$ cat src/rtl/popcount_pkg.sv
// Shared helpers for the pipelined population counter: group count, tree sizing, level widths.
package popcount_pkg;

    localparam int MAX_LVL = 16;

    typedef logic [MAX_LVL:0] stage_vld_t;

    function automatic logic [2:0] grp_cnt4(input logic [3:0] v);
        return 3'(v[0]) + 3'(v[1]) + 3'(v[2]) + 3'(v[3]);
    endfunction

    function automatic int calc_groups(input int width);
        return (width + 3) / 4;
    endfunction

    function automatic int calc_levels(input int groups);
        return (groups <= 1) ? 0 : $clog2(groups);
    endfunction

    // Each adder level grows the partial sums by exactly one bit.
    function automatic int lvl_w(input int lvl);
        return 3 + lvl;
    endfunction

    function automatic int lvl_n(input int groups, input int lvl);
        return (groups + (1 << lvl) - 1) >> lvl;
    endfunction

endpackage

$ cat src/rtl/popcount_level.sv
// One registered pairwise-add level of the popcount tree; an odd trailing element passes through.
module popcount_level #(
    parameter int  N_IN    = 2,
    parameter int  IN_W    = 3,
    parameter bit  LAST_EN = 1'b0,
    localparam int N_OUT   = (N_IN + 1) / 2
) (
    input  logic                         clk,
    input  logic                         rst_n,
    input  logic                         en,
    input  logic                         in_vld,
    input  logic                         in_last,
    input  logic [N_IN-1:0][IN_W-1:0]    in_cnt,
    output logic                         out_vld,
    output logic                         out_last,
    output logic [N_OUT-1:0][IN_W:0]     out_cnt
);

    logic [2*N_OUT-1:0][IN_W-1:0] pad;
    logic [N_OUT-1:0][IN_W:0]     cnt_d, cnt_q;
    logic                         vld_d, vld_q;

    always_comb begin
        pad = '0;
        pad[N_IN-1:0] = in_cnt;
        vld_d = en ? in_vld : vld_q;
        cnt_d = cnt_q;
        // Data only loads with a real beat so idle inputs never disturb the registers.
        if (en & in_vld) begin
            for (int i = 0; i < N_OUT; i++)
                cnt_d[i] = {1'b0, pad[2*i]} + {1'b0, pad[2*i+1]};
        end
    end

    always_ff @(posedge clk or negedge rst_n) begin
        if (!rst_n) begin
            vld_q <= 1'b0;
            cnt_q <= '0;
        end else begin
            vld_q <= vld_d;
            cnt_q <= cnt_d;
        end
    end

    if (LAST_EN) begin : g_last
        logic last_d, last_q;
        always_comb last_d = (en & in_vld) ? in_last : last_q;
        always_ff @(posedge clk or negedge rst_n) begin
            if (!rst_n) last_q <= 1'b0;
            else        last_q <= last_d;
        end
        assign out_last = last_q;
    end else begin : g_nolast
        logic unused_last;
        assign unused_last = in_last;
        assign out_last    = 1'b0;
    end

    assign out_vld = vld_q;
    assign out_cnt = cnt_q;

endmodule

$ cat src/rtl/popcount_pipe.sv
// Pipelined WIDTH-bit population counter with valid/ready flow control.
// Define POPCOUNT_ACCUM_EN to add the saturating per-frame accumulator.
module popcount_pipe
    import popcount_pkg::*;
#(
    parameter int  WIDTH = 16,
    parameter int  ACC_W = 32,
    localparam int CNT_W = $clog2(WIDTH + 1)
) (
    input  logic             clk,
    input  logic             rst_n,
    input  logic             in_valid,
    output logic             in_ready,
    input  logic [WIDTH-1:0] in_data,
    input  logic             in_last,
    output logic             out_valid,
    input  logic             out_ready,
    output logic [CNT_W-1:0] out_count,
    input  logic             acc_clr,
    output logic             acc_valid,
    output logic [ACC_W-1:0] acc_total
);

    localparam int GROUPS = calc_groups(WIDTH);
    localparam int L      = calc_levels(GROUPS);
    localparam int PAD_W  = 4 * GROUPS;
    localparam int FIN_W  = lvl_w(L);
`ifdef POPCOUNT_ACCUM_EN
    localparam bit LAST_EN = 1'b1;
`else
    localparam bit LAST_EN = 1'b0;
`endif

    logic                   en;
    logic [PAD_W-1:0]       pad;
    logic [GROUPS-1:0][2:0] s0_cnt_d, s0_cnt_q;
    logic                   s0_vld_d, s0_vld_q;
    logic                   s0_last_d, s0_last_q;
    logic                   fin_vld, fin_last;
    logic [FIN_W-1:0]       fin_cnt;

    // One global advance: the whole pipe freezes while the output is stalled.
    assign en       = ~out_valid | out_ready;
    assign in_ready = en;
    assign pad      = PAD_W'(in_data);

    always_comb begin
        s0_vld_d  = en ? in_valid : s0_vld_q;
        s0_cnt_d  = s0_cnt_q;
        s0_last_d = s0_last_q;
        if (en & in_valid) begin
            for (int g = 0; g < GROUPS; g++)
                s0_cnt_d[g] = grp_cnt4(pad[4*g +: 4]);
            s0_last_d = LAST_EN & in_last;
        end
    end

    always_ff @(posedge clk or negedge rst_n) begin
        if (!rst_n) begin
            s0_vld_q  <= 1'b0;
            s0_cnt_q  <= '0;
            s0_last_q <= 1'b0;
        end else begin
            s0_vld_q  <= s0_vld_d;
            s0_cnt_q  <= s0_cnt_d;
            s0_last_q <= s0_last_d;
        end
    end

    if (L == 0) begin : g_flat
        assign fin_vld  = s0_vld_q;
        assign fin_cnt  = s0_cnt_q[0];
        assign fin_last = s0_last_q;
    end else begin : g_tree
        for (genvar l = 0; l < L; l++) begin : g_lvl
            localparam int N_IN  = lvl_n(GROUPS, l);
            localparam int IN_W  = lvl_w(l);
            localparam int N_OUT = (N_IN + 1) / 2;
            logic                      vi, li, vo, lo;
            logic [N_IN-1:0][IN_W-1:0] ci;
            logic [N_OUT-1:0][IN_W:0]  co;

            if (l == 0) begin : g_src
                assign vi = s0_vld_q;
                assign li = s0_last_q;
                assign ci = s0_cnt_q;
            end else begin : g_src
                assign vi = g_lvl[l-1].vo;
                assign li = g_lvl[l-1].lo;
                assign ci = g_lvl[l-1].co;
            end

            popcount_level #(.N_IN(N_IN), .IN_W(IN_W), .LAST_EN(LAST_EN)) u_lvl (
                .clk(clk), .rst_n(rst_n), .en(en),
                .in_vld(vi), .in_last(li), .in_cnt(ci),
                .out_vld(vo), .out_last(lo), .out_cnt(co)
            );
        end
        assign fin_vld  = g_lvl[L-1].vo;
        assign fin_last = g_lvl[L-1].lo;
        assign fin_cnt  = g_lvl[L-1].co[0];
    end

    assign out_valid = fin_vld;
    assign out_count = fin_vld ? CNT_W'(fin_cnt) : '0;

`ifdef POPCOUNT_ACCUM_EN
    logic             xfer;
    logic [ACC_W:0]   sum;
    logic [ACC_W-1:0] sat;
    logic [ACC_W-1:0] acc_d, acc_q, tot_d, tot_q;
    logic             accv_d, accv_q;

    always_comb begin
        xfer   = out_valid & out_ready;
        // A clear in the same cycle as a transfer restarts from this beat's count.
        sum    = (acc_clr ? '0 : {1'b0, acc_q}) + (ACC_W + 1)'(out_count);
        sat    = sum[ACC_W] ? '1 : sum[ACC_W-1:0];
        acc_d  = acc_clr ? '0 : acc_q;
        tot_d  = tot_q;
        accv_d = 1'b0;
        if (xfer) begin
            acc_d = sat;
            if (fin_last) begin
                tot_d  = sat;
                accv_d = 1'b1;
                acc_d  = '0;
            end
        end
    end

    always_ff @(posedge clk or negedge rst_n) begin
        if (!rst_n) begin
            acc_q  <= '0;
            tot_q  <= '0;
            accv_q <= 1'b0;
        end else begin
            acc_q  <= acc_d;
            tot_q  <= tot_d;
            accv_q <= accv_d;
        end
    end

    assign acc_valid = accv_q;
    assign acc_total = tot_q;
`else
    logic unused_acc;
    assign unused_acc = acc_clr ^ fin_last;
    assign acc_valid  = 1'b0;
    assign acc_total  = '0;
`endif

endmodule

$ cat config.mk
export PLATFORM = asap7
export DESIGN_NAME = popcount_pipe
export DESIGN_NICKNAME = d
export VERILOG_FILES = /design/src/rtl/popcount_pkg.sv /design/src/rtl/popcount_level.sv /design/src/rtl/popcount_pipe.sv
export SDC_FILE = /design/constraint.sdc
export NUM_CORES = 1
export LEC_CHECK = 0
export ABC_AREA = 1
export BUFFER_PORTS_ARGS = -buffer_cell BUFx4_ASAP7_75t_R
export CORE_MARGIN = 2
export CORE_UTILIZATION = 40
export CORNER = BC
export CTS_CLUSTER_DIAMETER = 25
export CTS_CLUSTER_SIZE = 8
export DETAILED_ROUTE_END_ITERATION = 8
export PLACE_DENSITY = 0.65
export SETUP_SLACK_MARGIN = 2.0
export SLEW_MARGIN = 20
export SYNTH_ARGS = -nofsm -noshare
export SYNTH_HDL_FRONTEND = slang
export SYNTH_SLANG_ARGS = --single-unit
$ cat constraint.sdc
# times in ps, capacitances in fF
create_clock -name clk -period 200 [get_ports clk]
set_clock_uncertainty 5 [all_clocks]
set_input_delay 50 -clock clk [delete_from_list [all_inputs] [get_ports clk]]
set_output_delay 50 -clock clk [all_outputs]
set_load 0.5 [all_outputs]
# Word-level counts from Yosys, hierarchy flattened
# Index checks and enable logic that the tools add are counted.
word_totals:
  ff_bits: 28
  in_bits: 22
  output_inout_bits: 40
  elab_cells: 31
op_classes:
  n_addsub: 15
  n_mux: 1
  bitwise: 5
ops:
  columns: ["cell", "n"]
  rows:
  - ["$add 2x1->3", 4]
  - ["$add 3x1->3", 4]
  - ["$add 1x1->2", 4]
  - ["$add 3x3->4", 2]
  - ["$add 4x4->5", 1]
  - ["$mux 5", 1]
  - ["$and 1x1->1", 3]
  - ["$not 1->1", 1]
  - ["$or 1x1->1", 1]

# Logic depth before layout (Yosys ltp)
# Gate-level depths: netlist (run 1).
depth:
  depth_word: 3
  mapped_depth: 7
  ltp_nobuf: 7

# Hierarchy
# A second synthesis (run 1) with hierarchy kept.
hier_totals:
  cells_unflattened: 251
  hier_area_um2: 30.822
by_module_without_submodules:
  columns: ["mod", "instances", "cells_per_inst", "area_per_inst_um2", "seq_area_each_um2"]
  rows:
  - ["popcount_pipe", 1, 130, 15.426, 4.928]
  - ["popcount_level (g_tree.g_lvl[0].u_lvl)", 1, 71, 9.054, 3.412]
  - ["popcount_level (g_tree.g_lvl[1].u_lvl)", 1, 50, 6.342, 2.274]

# Least setup slack after synthesis (run 1)
# No wires, ideal clock.
synth_timing:
  path_kind: "input -> register"
  from: "input port in_data[1]"
  to: "register s0_cnt_q, in the netlist g_tree.g_lvl[0].ci[0]"
  setup_time_ps: 14.6
  arrival_ps: 149.5
  required_ps: 180.4
  slack_ps: 30.9
  path_stages: 4
  path_buffers: 0
  cell_sequence: "INVx1 > FAx1 > XOR2x2 > AO21x2"
synth_between:
  elab_chain_len: 3
synth_rtl:
  columns: ["item", "line_no", "rtl"]
  rows:
  - ["from (decl)", "popcount_pipe.sv:14", "input logic [WIDTH-1:0] in_data,"]
  - ["$add 1x1->2", "popcount_pkg.sv:9", "return 3'(v[0]) + 3'(v[1]) + 3'(v[2]) + 3'(v[3]);"]
  - ["$add 2x1->3", "popcount_pkg.sv:9", null]
  - ["$add 3x1->3", "popcount_pkg.sv:9", null]
  - ["to (signal assigned)", "popcount_pipe.sv:65", "s0_cnt_q <= s0_cnt_d;"]
  - ["to (decl)", "popcount_pipe.sv:36", "logic [GROUPS-1:0][2:0] s0_cnt_d, s0_cnt_q;"]
# Every way passes these cells.
# A chain may end at the register's enable or synchronous reset.

# Worst setup path in the final report (run 1)
layout_timing:
  from: "register g_tree.g_lvl[1].u_lvl.vld_q"
  to: "output port in_ready"
layout_between:
  elab_chain_len: 2
layout_rtl:
  columns: ["item", "line_no", "rtl"]
  rows:
  - ["from (decl)", "popcount_level.sv:21", "logic vld_d, vld_q;"]
  - ["from (signal assigned)", "popcount_level.sv:40", "vld_q <= vld_d;"]
  - ["$not 1->1", "popcount_pipe.sv:43", "assign en = ~out_valid | out_ready;"]
  - ["$or 1x1->1", "popcount_pipe.sv:43", null]
  - ["to (decl)", "popcount_pipe.sv:13", "output logic in_ready,"]
# Every way passes these cells.

==> parameters.txt, run 1 <==
Parameter                              Value

STA
  Max-slew violation count ... 0
  Total setup violations reported at the end of the flow ... 0
  Final worst-path cycle share ... 0.971
  Max-slew headroom ... 0.786
  RSZ-0062 raised after global routing ... yes
  Worst-Margin Slew ... 68.5 ps
  Max Clock Freq ... 5.15 GHz
  Hold Fails Final Rpt ... 0
  Setup TNS ... 0 ps
  Shortest period the worst path allows ... approximately 190 ps

Finish
  Area grow syn2layout ... 18.7%
  Final nets ... 284
  Final core utilization ... 0.497
  N_diodes ... 0
  Cell area after layout ... 31.3 um2
  Share of layout cells above drive strength 1 ... 0.254

Floorplan
  Standard-cell rows ... 29
  I/O pins ... 62
  Die Outline Area ... ~150 um2
  Chip width ... 12.1 um
  Placeable core area ... 63.0 um2
  Die Y ... 12.1 um
  Initial cell density of the core ... 0.419

Route
  Number of antenna-violating nets in the routed design ... 0
  DRC errors left ... 0
  Final routed wirelength across all metal layers ... 421 um
  Pre-antenna DRT Iters ... 2
  Average wire per cell in the routed design ... roughly 1.4 um
  Vias after detailed routing ... 1521
  Number of DRC markers in iteration 0 ... 28
  Mean number of vias per cell ... between 4 and 5

Worst setup path
  Worst-path fanout max ... 4
  Capturing element type of the critical path ... output pin
  Worst-path cell with the longest stage delay ... DFFASRHQNx1
  Category of cells accounting for the largest share of critical-path delay ... flip-flops
  Critical path start-end classification ... flop to output pin
  Number of buffer and inverter stages on the critical path ... 2
  Crit-path max cell delay ... approximately 55 ps
  Register-to-register setup slack ... 16 ps
  CP Data Required Time ... ~150 ps
  Stages on the worst setup path ... 3
  Endpoint arrival time on the critical path ... 139 ps
  Worst-path cell chain ... NOR2x2 > INVx6 > BUFx4
  Worst setup SP type ... flop
  Number of cells traversed by the worst register-to-register path ... 6

Placed design
  Post-DP HPWL ... between 300 and 400 um
  Placed inst area ... a little over 30 um2
  RePlAce Congestion ... 0.522
  Port buffer count ... 26

Clock tree
  Source-to-sink clock delay at the later pin of the worst-skew pair ... 38 ps
  Clk buf depth ... 2
  Clock root buffer master ... BUFx2
  H-Tree Level Count ... 1
  Hold-fix buffers, CTS ... 0
  TritonCTS clock tree ... done
  Clock-pin transition on the worst setup and hold timing paths ... between 30 and 40 ps
  Clock sink count ... 28
  Number of buffers inserted during clock tree synthesis ... 3

Logic synthesis
  Synth unique cells ... 26
  Post-synthesis cell area ... 26.4 um2
  Count of synthesis-stage warnings from yosys ... 1
  Synthesized netlist cell count ... 195
  Number of synthesized register bits ... 28
  Avg Cell Area, Syn ... 0.135 um2
  Share of the yosys chip area belonging to registers ... 0.402

Power
  Largest voltage drop on the vdd net ... 0.00690 V
  Static Leak ... 14.3 nW
  Design Power ... 1.04 mW
  Pwr/cell area ... 33200 mW/mm2

Global routing
  Pin count of the biggest net entering global routing ... 29
  Vias in the first global route ... roughly 1500
  Overflow left after global routing ... 0
  Wire length of the first global-routing pass ... around 700 um
  GR Util All Layers ... 0.0353

Run status
  Outcome ... finished, final reports clean

Run
  Reported max-cap violation count ... 0

Worst hold path
  Worst hold path class ... input port to async pin
-- sequential cells by signal, indices dropped and copies added, names as in the netlist --
register / flops
g_tree.g_lvl.ci: 12
g_tree.g_lvl.u_lvl.out_cnt: 13
g_tree.g_lvl.u_lvl.out_vld: 2
g_tree.g_lvl.vi: 1
-- worst register-to-register path: stages (launching register included) --
cell	delay, ps
DFFASRHQNx1	55
NOR2x2	19
INVx6	10
BUFx3	18
AND2x4	27
OAI21x1	27
OAI22x1	10
-- cells by family after synthesis --
family                   after synthesis  synth area share
adder cells (fa/ha/maj)                9            0.0697
buffers and inverters                 67             0.166
AO/OA/AOI/OAI                         41             0.167
AND/OR/NAND/NOR                       39             0.136
flip-flops                            28             0.402
XOR/XNOR                               9            0.0547
other                                  2           0.00332
-- per-layer routing --
metal / vias to the layer above / GRT usage / wire length [um]
M1: 597 / - / -
M2: 814 / 0.0685 / 150
M3: 75 / 0.0693 / 195
M4: 35 / 0.0200 / 44
M5: 0 / 0.0153 / 31
M6: 0 / 0 / 0
M7: - / 0 / 0
-- cell usage in the layout, fill, tap and decap left out, types with 7 or more instances in the layout --
master,n
XOR2x2,7
NAND2x1,9
TIEHIx1,28
OAI21x1,12
FAx1,9
BUFx4,21
NOR2x1,20
DFFASRHQNx1,28
AO21x1,15
INVx1,27
TIELOx1,33
-- cells in the mapped netlist, drive strengths merged --
cell type,n,area share
BUF,36,0.11
INV,31,0.055
DFFASRHQN,28,0.40
NOR2,22,0.075
AO21,18,0.061
OAI21,12,0.053
NAND2,10,0.035
FA,9,0.070
XOR2,7,0.043
AND2,6,0.022
OAI22,6,0.033
OA21,4,0.015
XNOR2,2,0.012
AOI21,1,0.0044
OR2,1,0.0033
TIEHI,1,0.0017
TIELO,1,0.0017
-- final timing paths --
path / from / to
worst min-delay path: rst_n / g_tree.g_lvl[1].u_lvl.out_cnt[4]$_DFFE_PN0P_
worst max register to register: g_tree.g_lvl[1].u_lvl.out_vld$_DFFE_PN0P_ / g_tree.g_lvl[0].ci[4]$_DFFE_PN0P_
min in group clk: g_tree.g_lvl[0].u_lvl.out_vld$_DFFE_PN0P_ / g_tree.g_lvl[1].u_lvl.out_vld$_DFFE_PN0P_
max in group asynchronous: rst_n / g_tree.g_lvl[0].u_lvl.out_cnt[2]$_DFFE_PN0P_
worst max-delay path: g_tree.g_lvl[1].u_lvl.out_vld$_DFFE_PN0P_ / in_ready
worst min register to register: g_tree.g_lvl[0].u_lvl.out_vld$_DFFE_PN0P_ / g_tree.g_lvl[1].u_lvl.out_vld$_DFFE_PN0P_
-- power by group --
group / switching (mW) / internal, mW
sequential: 0.0883 / 0.314
combinational: 0.254 / 0.276
clock: 0.0624 / 0.0433
-- area by class of cell --
type	instances	area, um2
fill	364	31.7
multi-input combinational	98	11.3
sequential	28	10.6
timing repair buffer	30	3.13
tie	61	2.67
tap	58	1.69
inverter	31	1.47
clock buffer	4	0.394
-- stage by stage --
stage / setup slack [ps] / instances / hold WS (ps)
floorplan: 30.9 / 254 / 28.1
global placement: 8.63 / 303 / 31.5
detailed placement: 6.76 / 303 / 31.8
CTS: 2.13 / 308 / 10.0
global route: 0.834 / 310 / 6.75
finish: 5.84 / 310 / 5.60
-- repair_timing --
action | in CTS | in global routing
resized for setup | 5 | 3
endpoints found under the setup margin | 6 | 7
gates cloned | 0 | 0
pin swaps | 6 | 1
setup buffers | 1 | 2
No activity file was read; power rests on OpenSTA's default activity.
==> run 2, diff against run 1 <==
--- a/config.mk
+++ b/config.mk
@@ -8,12 +8,13 @@
 export ABC_AREA = 1
 export BUFFER_PORTS_ARGS = -buffer_cell BUFx4_ASAP7_75t_R
 export CORE_MARGIN = 2
-export CORE_UTILIZATION = 40
+export CORE_UTILIZATION = 53
 export CORNER = BC
+export CTS_BUF_LIST = BUFx4_ASAP7_75t_R BUFx8_ASAP7_75t_R BUFx16f_ASAP7_75t_R
 export CTS_CLUSTER_DIAMETER = 25
 export CTS_CLUSTER_SIZE = 8
 export DETAILED_ROUTE_END_ITERATION = 8
-export PLACE_DENSITY = 0.65
+export PLACE_DENSITY = 0.82
 export SETUP_SLACK_MARGIN = 2.0
 export SLEW_MARGIN = 20
 export SYNTH_ARGS = -nofsm -noshare
==> parameters.txt, run 2 (synthesis results as in run 1) <==
Parameter                              Value

Route
  Mean number of vias per cell ... between 5 and 6
  Routed wl M3 ... approximately 220 um
  Number of antenna-violating nets in the routed design ... 0
  Average wire per cell in the routed design ... between 1 and 1.5 um
  DRC errors left ... 0
  Vias after detailed routing ... 1580
  WL M4 ... 51 um
  Total routed wire length on the M2 layer ... around 130 um
  Pre-antenna DRT Iters ... 2
  Number of DRC markers in iteration 0 ... 16
  Final routed wirelength across all metal layers ... 419 um

Floorplan
  Chip width ... 11.1 um
  Die Outline Area ... 122 um2
  Initial cell density of the core ... 0.561
  Die Y ... 11.1 um
  I/O pins ... 62
  Placeable core area ... 47.0 um2
  Standard-cell rows ... 25

Clock tree
  Source-to-sink clock delay at the later pin of the worst-skew pair ... approximately 42 ps
  Clock root buffer master ... BUFx4
  Hold-fix buffers, CTS ... 0
  Clock sink count ... 28
  H-Tree Level Count ... 1
  Number of buffers inserted during clock tree synthesis ... 3
  Clk buf depth ... 2
  Clock-pin transition on the worst setup and hold timing paths ... 22 ps
  TritonCTS clock tree ... done

Global routing
  GR Util All Layers ... 0.0420
  Wire length of the first global-routing pass ... 689 um
  Vias in the first global route ... 1504
  M2 Usage GRT ... 0.0731
  Pin count of the biggest net entering global routing ... 29
  Global Route M4 Usage ... 0.0274
  Overflow left after global routing ... 0
  Grt peak-use layer ... M3
  M3 demand-to-capacity share in global routing ... 0.0908

Worst setup path
  Worst-path fanout max ... 6
  CP Data Required Time ... 145 ps
  Number of buffer and inverter stages on the critical path ... 3
  Endpoint arrival time on the critical path ... between 100 and 150 ps
  Worst setup SP type ... flop
  Worst-path cell chain ... BUFx3 > INVx1 > BUFx4
  Critical path start-end classification ... flop to output pin
  Worst-path cell with the longest stage delay ... DFFASRHQNx1
  Capturing element type of the critical path ... output pin
  Crit-path max cell delay ... 52 ps
  Category of cells accounting for the largest share of critical-path delay ... flip-flops

Power
  Cell-internal power ... 0.625 mW
  Switching portion of total power ... 0.393
  Fraction of power consumed by sequential logic ... 0.388
  Combinational power share ... 0.511
  Design Power ... between 1 and 1.5 mW
  Static Leak ... 14.2 nW
  Pwr/cell area ... about 33000 mW/mm2
  NetSw ... about 0.41 mW
  Share of total power in the clock network ... 0.101
  Largest voltage drop on the vdd net ... just over 0.007 V

Placed design
  Port buffer count ... 26
  RePlAce Congestion ... between 0.5 and 0.6
  Post-DP HPWL ... 366 um

Finish
  Most common cell after layout, fill and taps aside ... TIELOx1
  Commonest cells after routing, fill and taps aside ... TIELOx1, INVx1, DFFASRHQNx1, TIEHIx1, BUFx4
  Area grow syn2layout ... 17.3%
  Share of layout cells above drive strength 1 ... 0.246
  N_diodes ... 0
  Final core utilization ... 0.658
  Largest register FFs ... 13
  Final nets ... 284

Run status
  Outcome ... finished, final reports clean

Worst hold path
  Worst hold path class ... input port to async pin

STA
  Hold Fails Final Rpt ... 0
  Worst-Margin Slew ... around 58 ps
  Shortest period the worst path allows ... 196 ps
  Max-slew violation count ... 0
  RSZ-0062 raised after global routing ... yes
  Final worst-path cycle share ... 0.978
  Max Clock Freq ... ~5.1 GHz
  Total setup violations reported at the end of the flow ... 0
  Max-slew headroom ... 0.818
  Worst Hold Slack ... 8.12 ps

Run
  Reported max-cap violation count ... 0
## run 2: cell count changes in the layout (fill, tap and decap cells not counted), sizes merged
cell  previous run  this run
INV             31        32
BUF             34        33
## run 2: per-stage QoR
stage               cell area (um2)  cells  TNS, ps  worst slack [ps]
finish                         30.9    302        0              4.50
global route                   30.9    302    -1.94            -0.981
CTS                            30.7    300        0             0.124
detailed placement             30.2    295        0              7.09
global placement               30.2    295        0              9.29
floorplan                      29.0    254        0              30.9
## run 2: worst paths after layout
check,startpoint,to,slack [ps],depth (start not counted)
max in group asynchronous,rst_n,g_tree.g_lvl[1].u_lvl.out_vld$_DFFE_PN0P_,164,1
worst min register to register,g_tree.g_lvl[0].u_lvl.out_vld$_DFFE_PN0P_,g_tree.g_lvl[1].u_lvl.out_vld$_DFFE_PN0P_,32,1
worst max register to register,g_tree.g_lvl[1].u_lvl.out_vld$_DFFE_PN0P_,g_tree.g_lvl[0].ci[2]$_DFFE_PN0P_,22,6
min in group clk,in_data[10],g_tree.g_lvl[0].ci[7]$_DFFE_PN0P_,31,4
worst min-delay path,rst_n,g_tree.g_lvl[1].u_lvl.out_cnt[3]$_DFFE_PN0P_,8,1
worst max-delay path,g_tree.g_lvl[1].u_lvl.out_vld$_DFFE_PN0P_,out_valid,4,3
## run 2: power by group through the flow
stage                     clock network, mW  logic (mW)  registers [mW]
after floorplan                           0       0.464           0.397
after global placement                    0       0.509           0.405
after detailed placement                  0       0.516           0.408
after CTS                             0.105       0.520           0.401
after global routing                  0.111       0.553           0.407
final                                 0.104       0.526           0.400
## run 2: final cells by class
| cell class | count | area, um2 |
|---|---|---|
| Timing Repair Buffer | 30 | 3.08 |
| Tie cell | 61 | 2.67 |
| Sequential cell | 28 | 10.6 |
| Clock buffer | 3 | 0.306 |
| Tap cell | 50 | 1.46 |
| Clock inverter | 1 | 0.0729 |
| Fill cell | 261 | 16.1 |
| Multi-Input combinational cell | 98 | 11.3 |
| Inverter | 31 | 1.46 |
## run 2: per-layer routing
| metal | vias to the layer above | share of wire |
|---|---|---|
| M2 | 845 | 0.30 |
| M4 | 38 | 0.12 |
| M7 | - | 0 |
| M1 | 597 | - |
| M5 | 0 | 0.050 |
| M6 | 0 | 0 |
| M3 | 100 | 0.52 |
## run 2: timing repair
item | CTS | global route
setup buffers | 1 | 2
resized for setup | 1 | 4
endpoints found under the setup margin | 6 | 7
pin swaps | 2 | 5
==> run 3, diff against run 2 <==
--- a/config.mk
+++ b/config.mk
@@ -15,6 +15,7 @@
 export CTS_CLUSTER_SIZE = 8
 export DETAILED_ROUTE_END_ITERATION = 8
 export PLACE_DENSITY = 0.82
+export RECOVER_POWER = 25
 export SETUP_SLACK_MARGIN = 2.0
 export SLEW_MARGIN = 20
 export SYNTH_ARGS = -nofsm -noshare
==> parameters.txt, run 3 (synthesis results as in run 1) <==
Parameter                              Value

Floorplan
  I/O pins ... a little over 60
  Die Outline Area ... roughly 120 um2
  Die Y ... 11.1 um
  Initial cell density of the core ... 0.561
  Placeable core area ... 47.0 um2
  Standard-cell rows ... 25
  Chip width ... 11.1 um

Finish
  Fill cell total of the finished layout ... 262
  Largest register FFs ... 13
  N_diodes ... 0
  Share of layout cells above drive strength 1 ... 0.246
  Commonest cells after routing, fill and taps aside ... TIELOx1, INVx1, DFFASRHQNx1, TIEHIx1, BUFx4
  Most common cell after layout, fill and taps aside ... TIELOx1
  Area grow syn2layout ... 17.2%
  Final nets ... 284

Placed design
  RePlAce Congestion ... 0.524
  Post-DP HPWL ... 366 um
  Port buffer count ... 26
  Setup Slack @ Placement ... 7.09 ps

Route
  Total routed wire length on the M2 layer ... roughly 130 um
  Max Used Layer ... M5
  Pre-antenna DRT Iters ... 2
  Number of DRC markers in iteration 0 ... 16
  DRC errors left ... 0
  Average wire per cell in the routed design ... around 1.4 um
  Vias after detailed routing ... between 1500 and 2000
  WL M4 ... ~51 um
  Final routed wirelength across all metal layers ... 419 um
  Number of antenna-violating nets in the routed design ... 0
  Routed wl M3 ... 219 um
  Mean number of vias per cell ... 5.23

STA
  Total setup violations reported at the end of the flow ... 0
  Max-slew headroom ... 0.707
  Shortest period the worst path allows ... 196 ps
  Final worst-path cycle share ... 0.978
  RSZ-0062 raised after global routing ... yes
  Max Clock Freq ... 5.12 GHz
  Worst-Margin Slew ... between 90 and 100 ps
  Max-slew violation count ... 0
  Setup slack after layout ... 4.50 ps
  Hold Fails Final Rpt ... 0

Clock tree
  Hold-fix buffers, CTS ... 0
  Clock root buffer master ... BUFx4
  Clock sink count ... 28
  H-Tree Level Count ... 1
  Clk buf depth ... 2
  Source-to-sink clock delay at the later pin of the worst-skew pair ... 42 ps
  Number of buffers inserted during clock tree synthesis ... 3
  TritonCTS clock tree ... done
  Clock-pin transition on the worst setup and hold timing paths ... 22 ps

Power
  Combinational power share ... 0.511
  Cell-internal power ... 0.624 mW
  Pwr/cell area ... 33300 mW/mm2
  Switching portion of total power ... 0.393
  Share of total power in the clock network ... 0.101
  Fraction of power consumed by sequential logic ... 0.388
  Design Power ... 1.03 mW
  Static Leak ... roughly 14 nW
  Largest voltage drop on the vdd net ... 0.00726 V
  NetSw ... 0.405 mW

Worst setup path
  Worst setup SP type ... flop
  Reg-to-Reg Start ... g_tree.g_lvl[1].u_lvl.out_vld$_DFFE_PN0P_
  Worst-path cell with the longest stage delay ... DFFASRHQNx1
  FF-to-FF End ... g_tree.g_lvl[0].ci[2]$_DFFE_PN0P_
  Critical path start-end classification ... flop to output pin
  Number of cells traversed by the worst register-to-register path ... 6
  Worst-path cell chain ... BUFx3 > INVx1 > BUFx4
  Crit-path max cell delay ... roughly 50 ps
  Endpoint arrival time on the critical path ... 141 ps
  Worst-path fanout max ... 6
  CP Data Required Time ... 145 ps
  Capturing element type of the critical path ... output pin
  Register-to-register setup slack ... 22 ps

Global routing
  Overflow left after global routing ... 0
  Wire length of the first global-routing pass ... around 690 um
  Vias in the first global route ... 1504
  GR Util All Layers ... 0.0420
  Pin count of the biggest net entering global routing ... 29

Worst hold path
  Worst hold path class ... input port to async pin

Run
  Reported max-cap violation count ... 0

Run status
  Outcome ... finished, final reports clean
==> run 3: cell count changes in the layout (fill, tap and decap cells not counted) <==
cell   change
BUFx2      +1
BUFx4      -1
==> run 3: worst max path at each step <==
| stage | start | slack, ps | to |
|---|---|---|---|
| 2_1_floorplan | in_data[1] | 31 | g_tree.g_lvl[0].ci[0]$_DFFE_PN0P_ |
| 3_3_place_gp | in_data[1] | 9 | g_tree.g_lvl[0].ci[0]$_DFFE_PN0P_ |
| 3_5_place_dp | in_data[5] | 7 | g_tree.g_lvl[0].ci[3]$_DFFE_PN0P_ |
| 4_1_cts | g_tree.g_lvl[1].u_lvl.out_vld$_DFFE_PN0P_ | 0.1 | out_count[3] |
| 5_1_grt | g_tree.g_lvl[1].u_lvl.out_vld$_DFFE_PN0P_ | -1 | out_valid |
| 6_report | g_tree.g_lvl[1].u_lvl.out_vld$_DFFE_PN0P_ | 4 | out_valid |
==> run 3: final cells by class <==
cell class,count,area (um2),share of cell area
multi-input combinational,98,11.3,0.365
clock buffer,3,0.306,0.00991
timing repair buffer,30,3.05,0.0986
inverter,31,1.46,0.0472
tap,50,1.46,0.0472
clock inverter,1,0.0729,0.00236
tie,61,2.67,0.0863
sequential,28,10.6,0.343
==> run 3: timing repair <==
action,CTS,global route
endpoints found under the setup margin,6,7
gates resized for setup,1,4
pin swaps,2,5
gates cloned,0,0
setup buffers,1,2
hold endpoints to repair,0,0
==> run 3: metrics by stage <==
step | cells | utilization | hold slack, ps | area, um2 | TNS (ps)
after floorplan | 254 | - | 28.1 | 29.0 | 0
after global placement | 295 | 0.643 | 31.5 | 30.2 | 0
after detailed placement | 295 | 0.643 | 32.3 | 30.2 | 0
after CTS | 300 | 0.653 | 10.7 | 30.7 | 0
after global routing | 302 | 0.657 | 13.4 | 30.9 | -1.94
final | 302 | 0.657 | 12.2 | 30.9 | 0
==> run 3: per-layer routing <==
layer | up-vias | GRT usage
M1 | 597 | -
M2 | 845 | 0.0731
M3 | 100 | 0.0908
M4 | 38 | 0.0274
M5 | 0 | 0.0131
M6 | 0 | 0
M7 | - | 0
==> run 3: power groups by stage <==
stage | logic (mW) | clock network (mW) | registers (mW)
final | 0.526 | 0.104 | 0.400
after global routing | 0.552 | 0.111 | 0.407
after CTS | 0.520 | 0.105 | 0.401
after detailed placement | 0.516 | 0 | 0.408
after global placement | 0.509 | 0 | 0.405
after floorplan | 0.464 | 0 | 0.397
==> run 3: critical path: cells and delay by family, from the launching register on <==
kind | cells | cell delay (ps)
flops | 1 | 52
buf+inv | 3 | 48
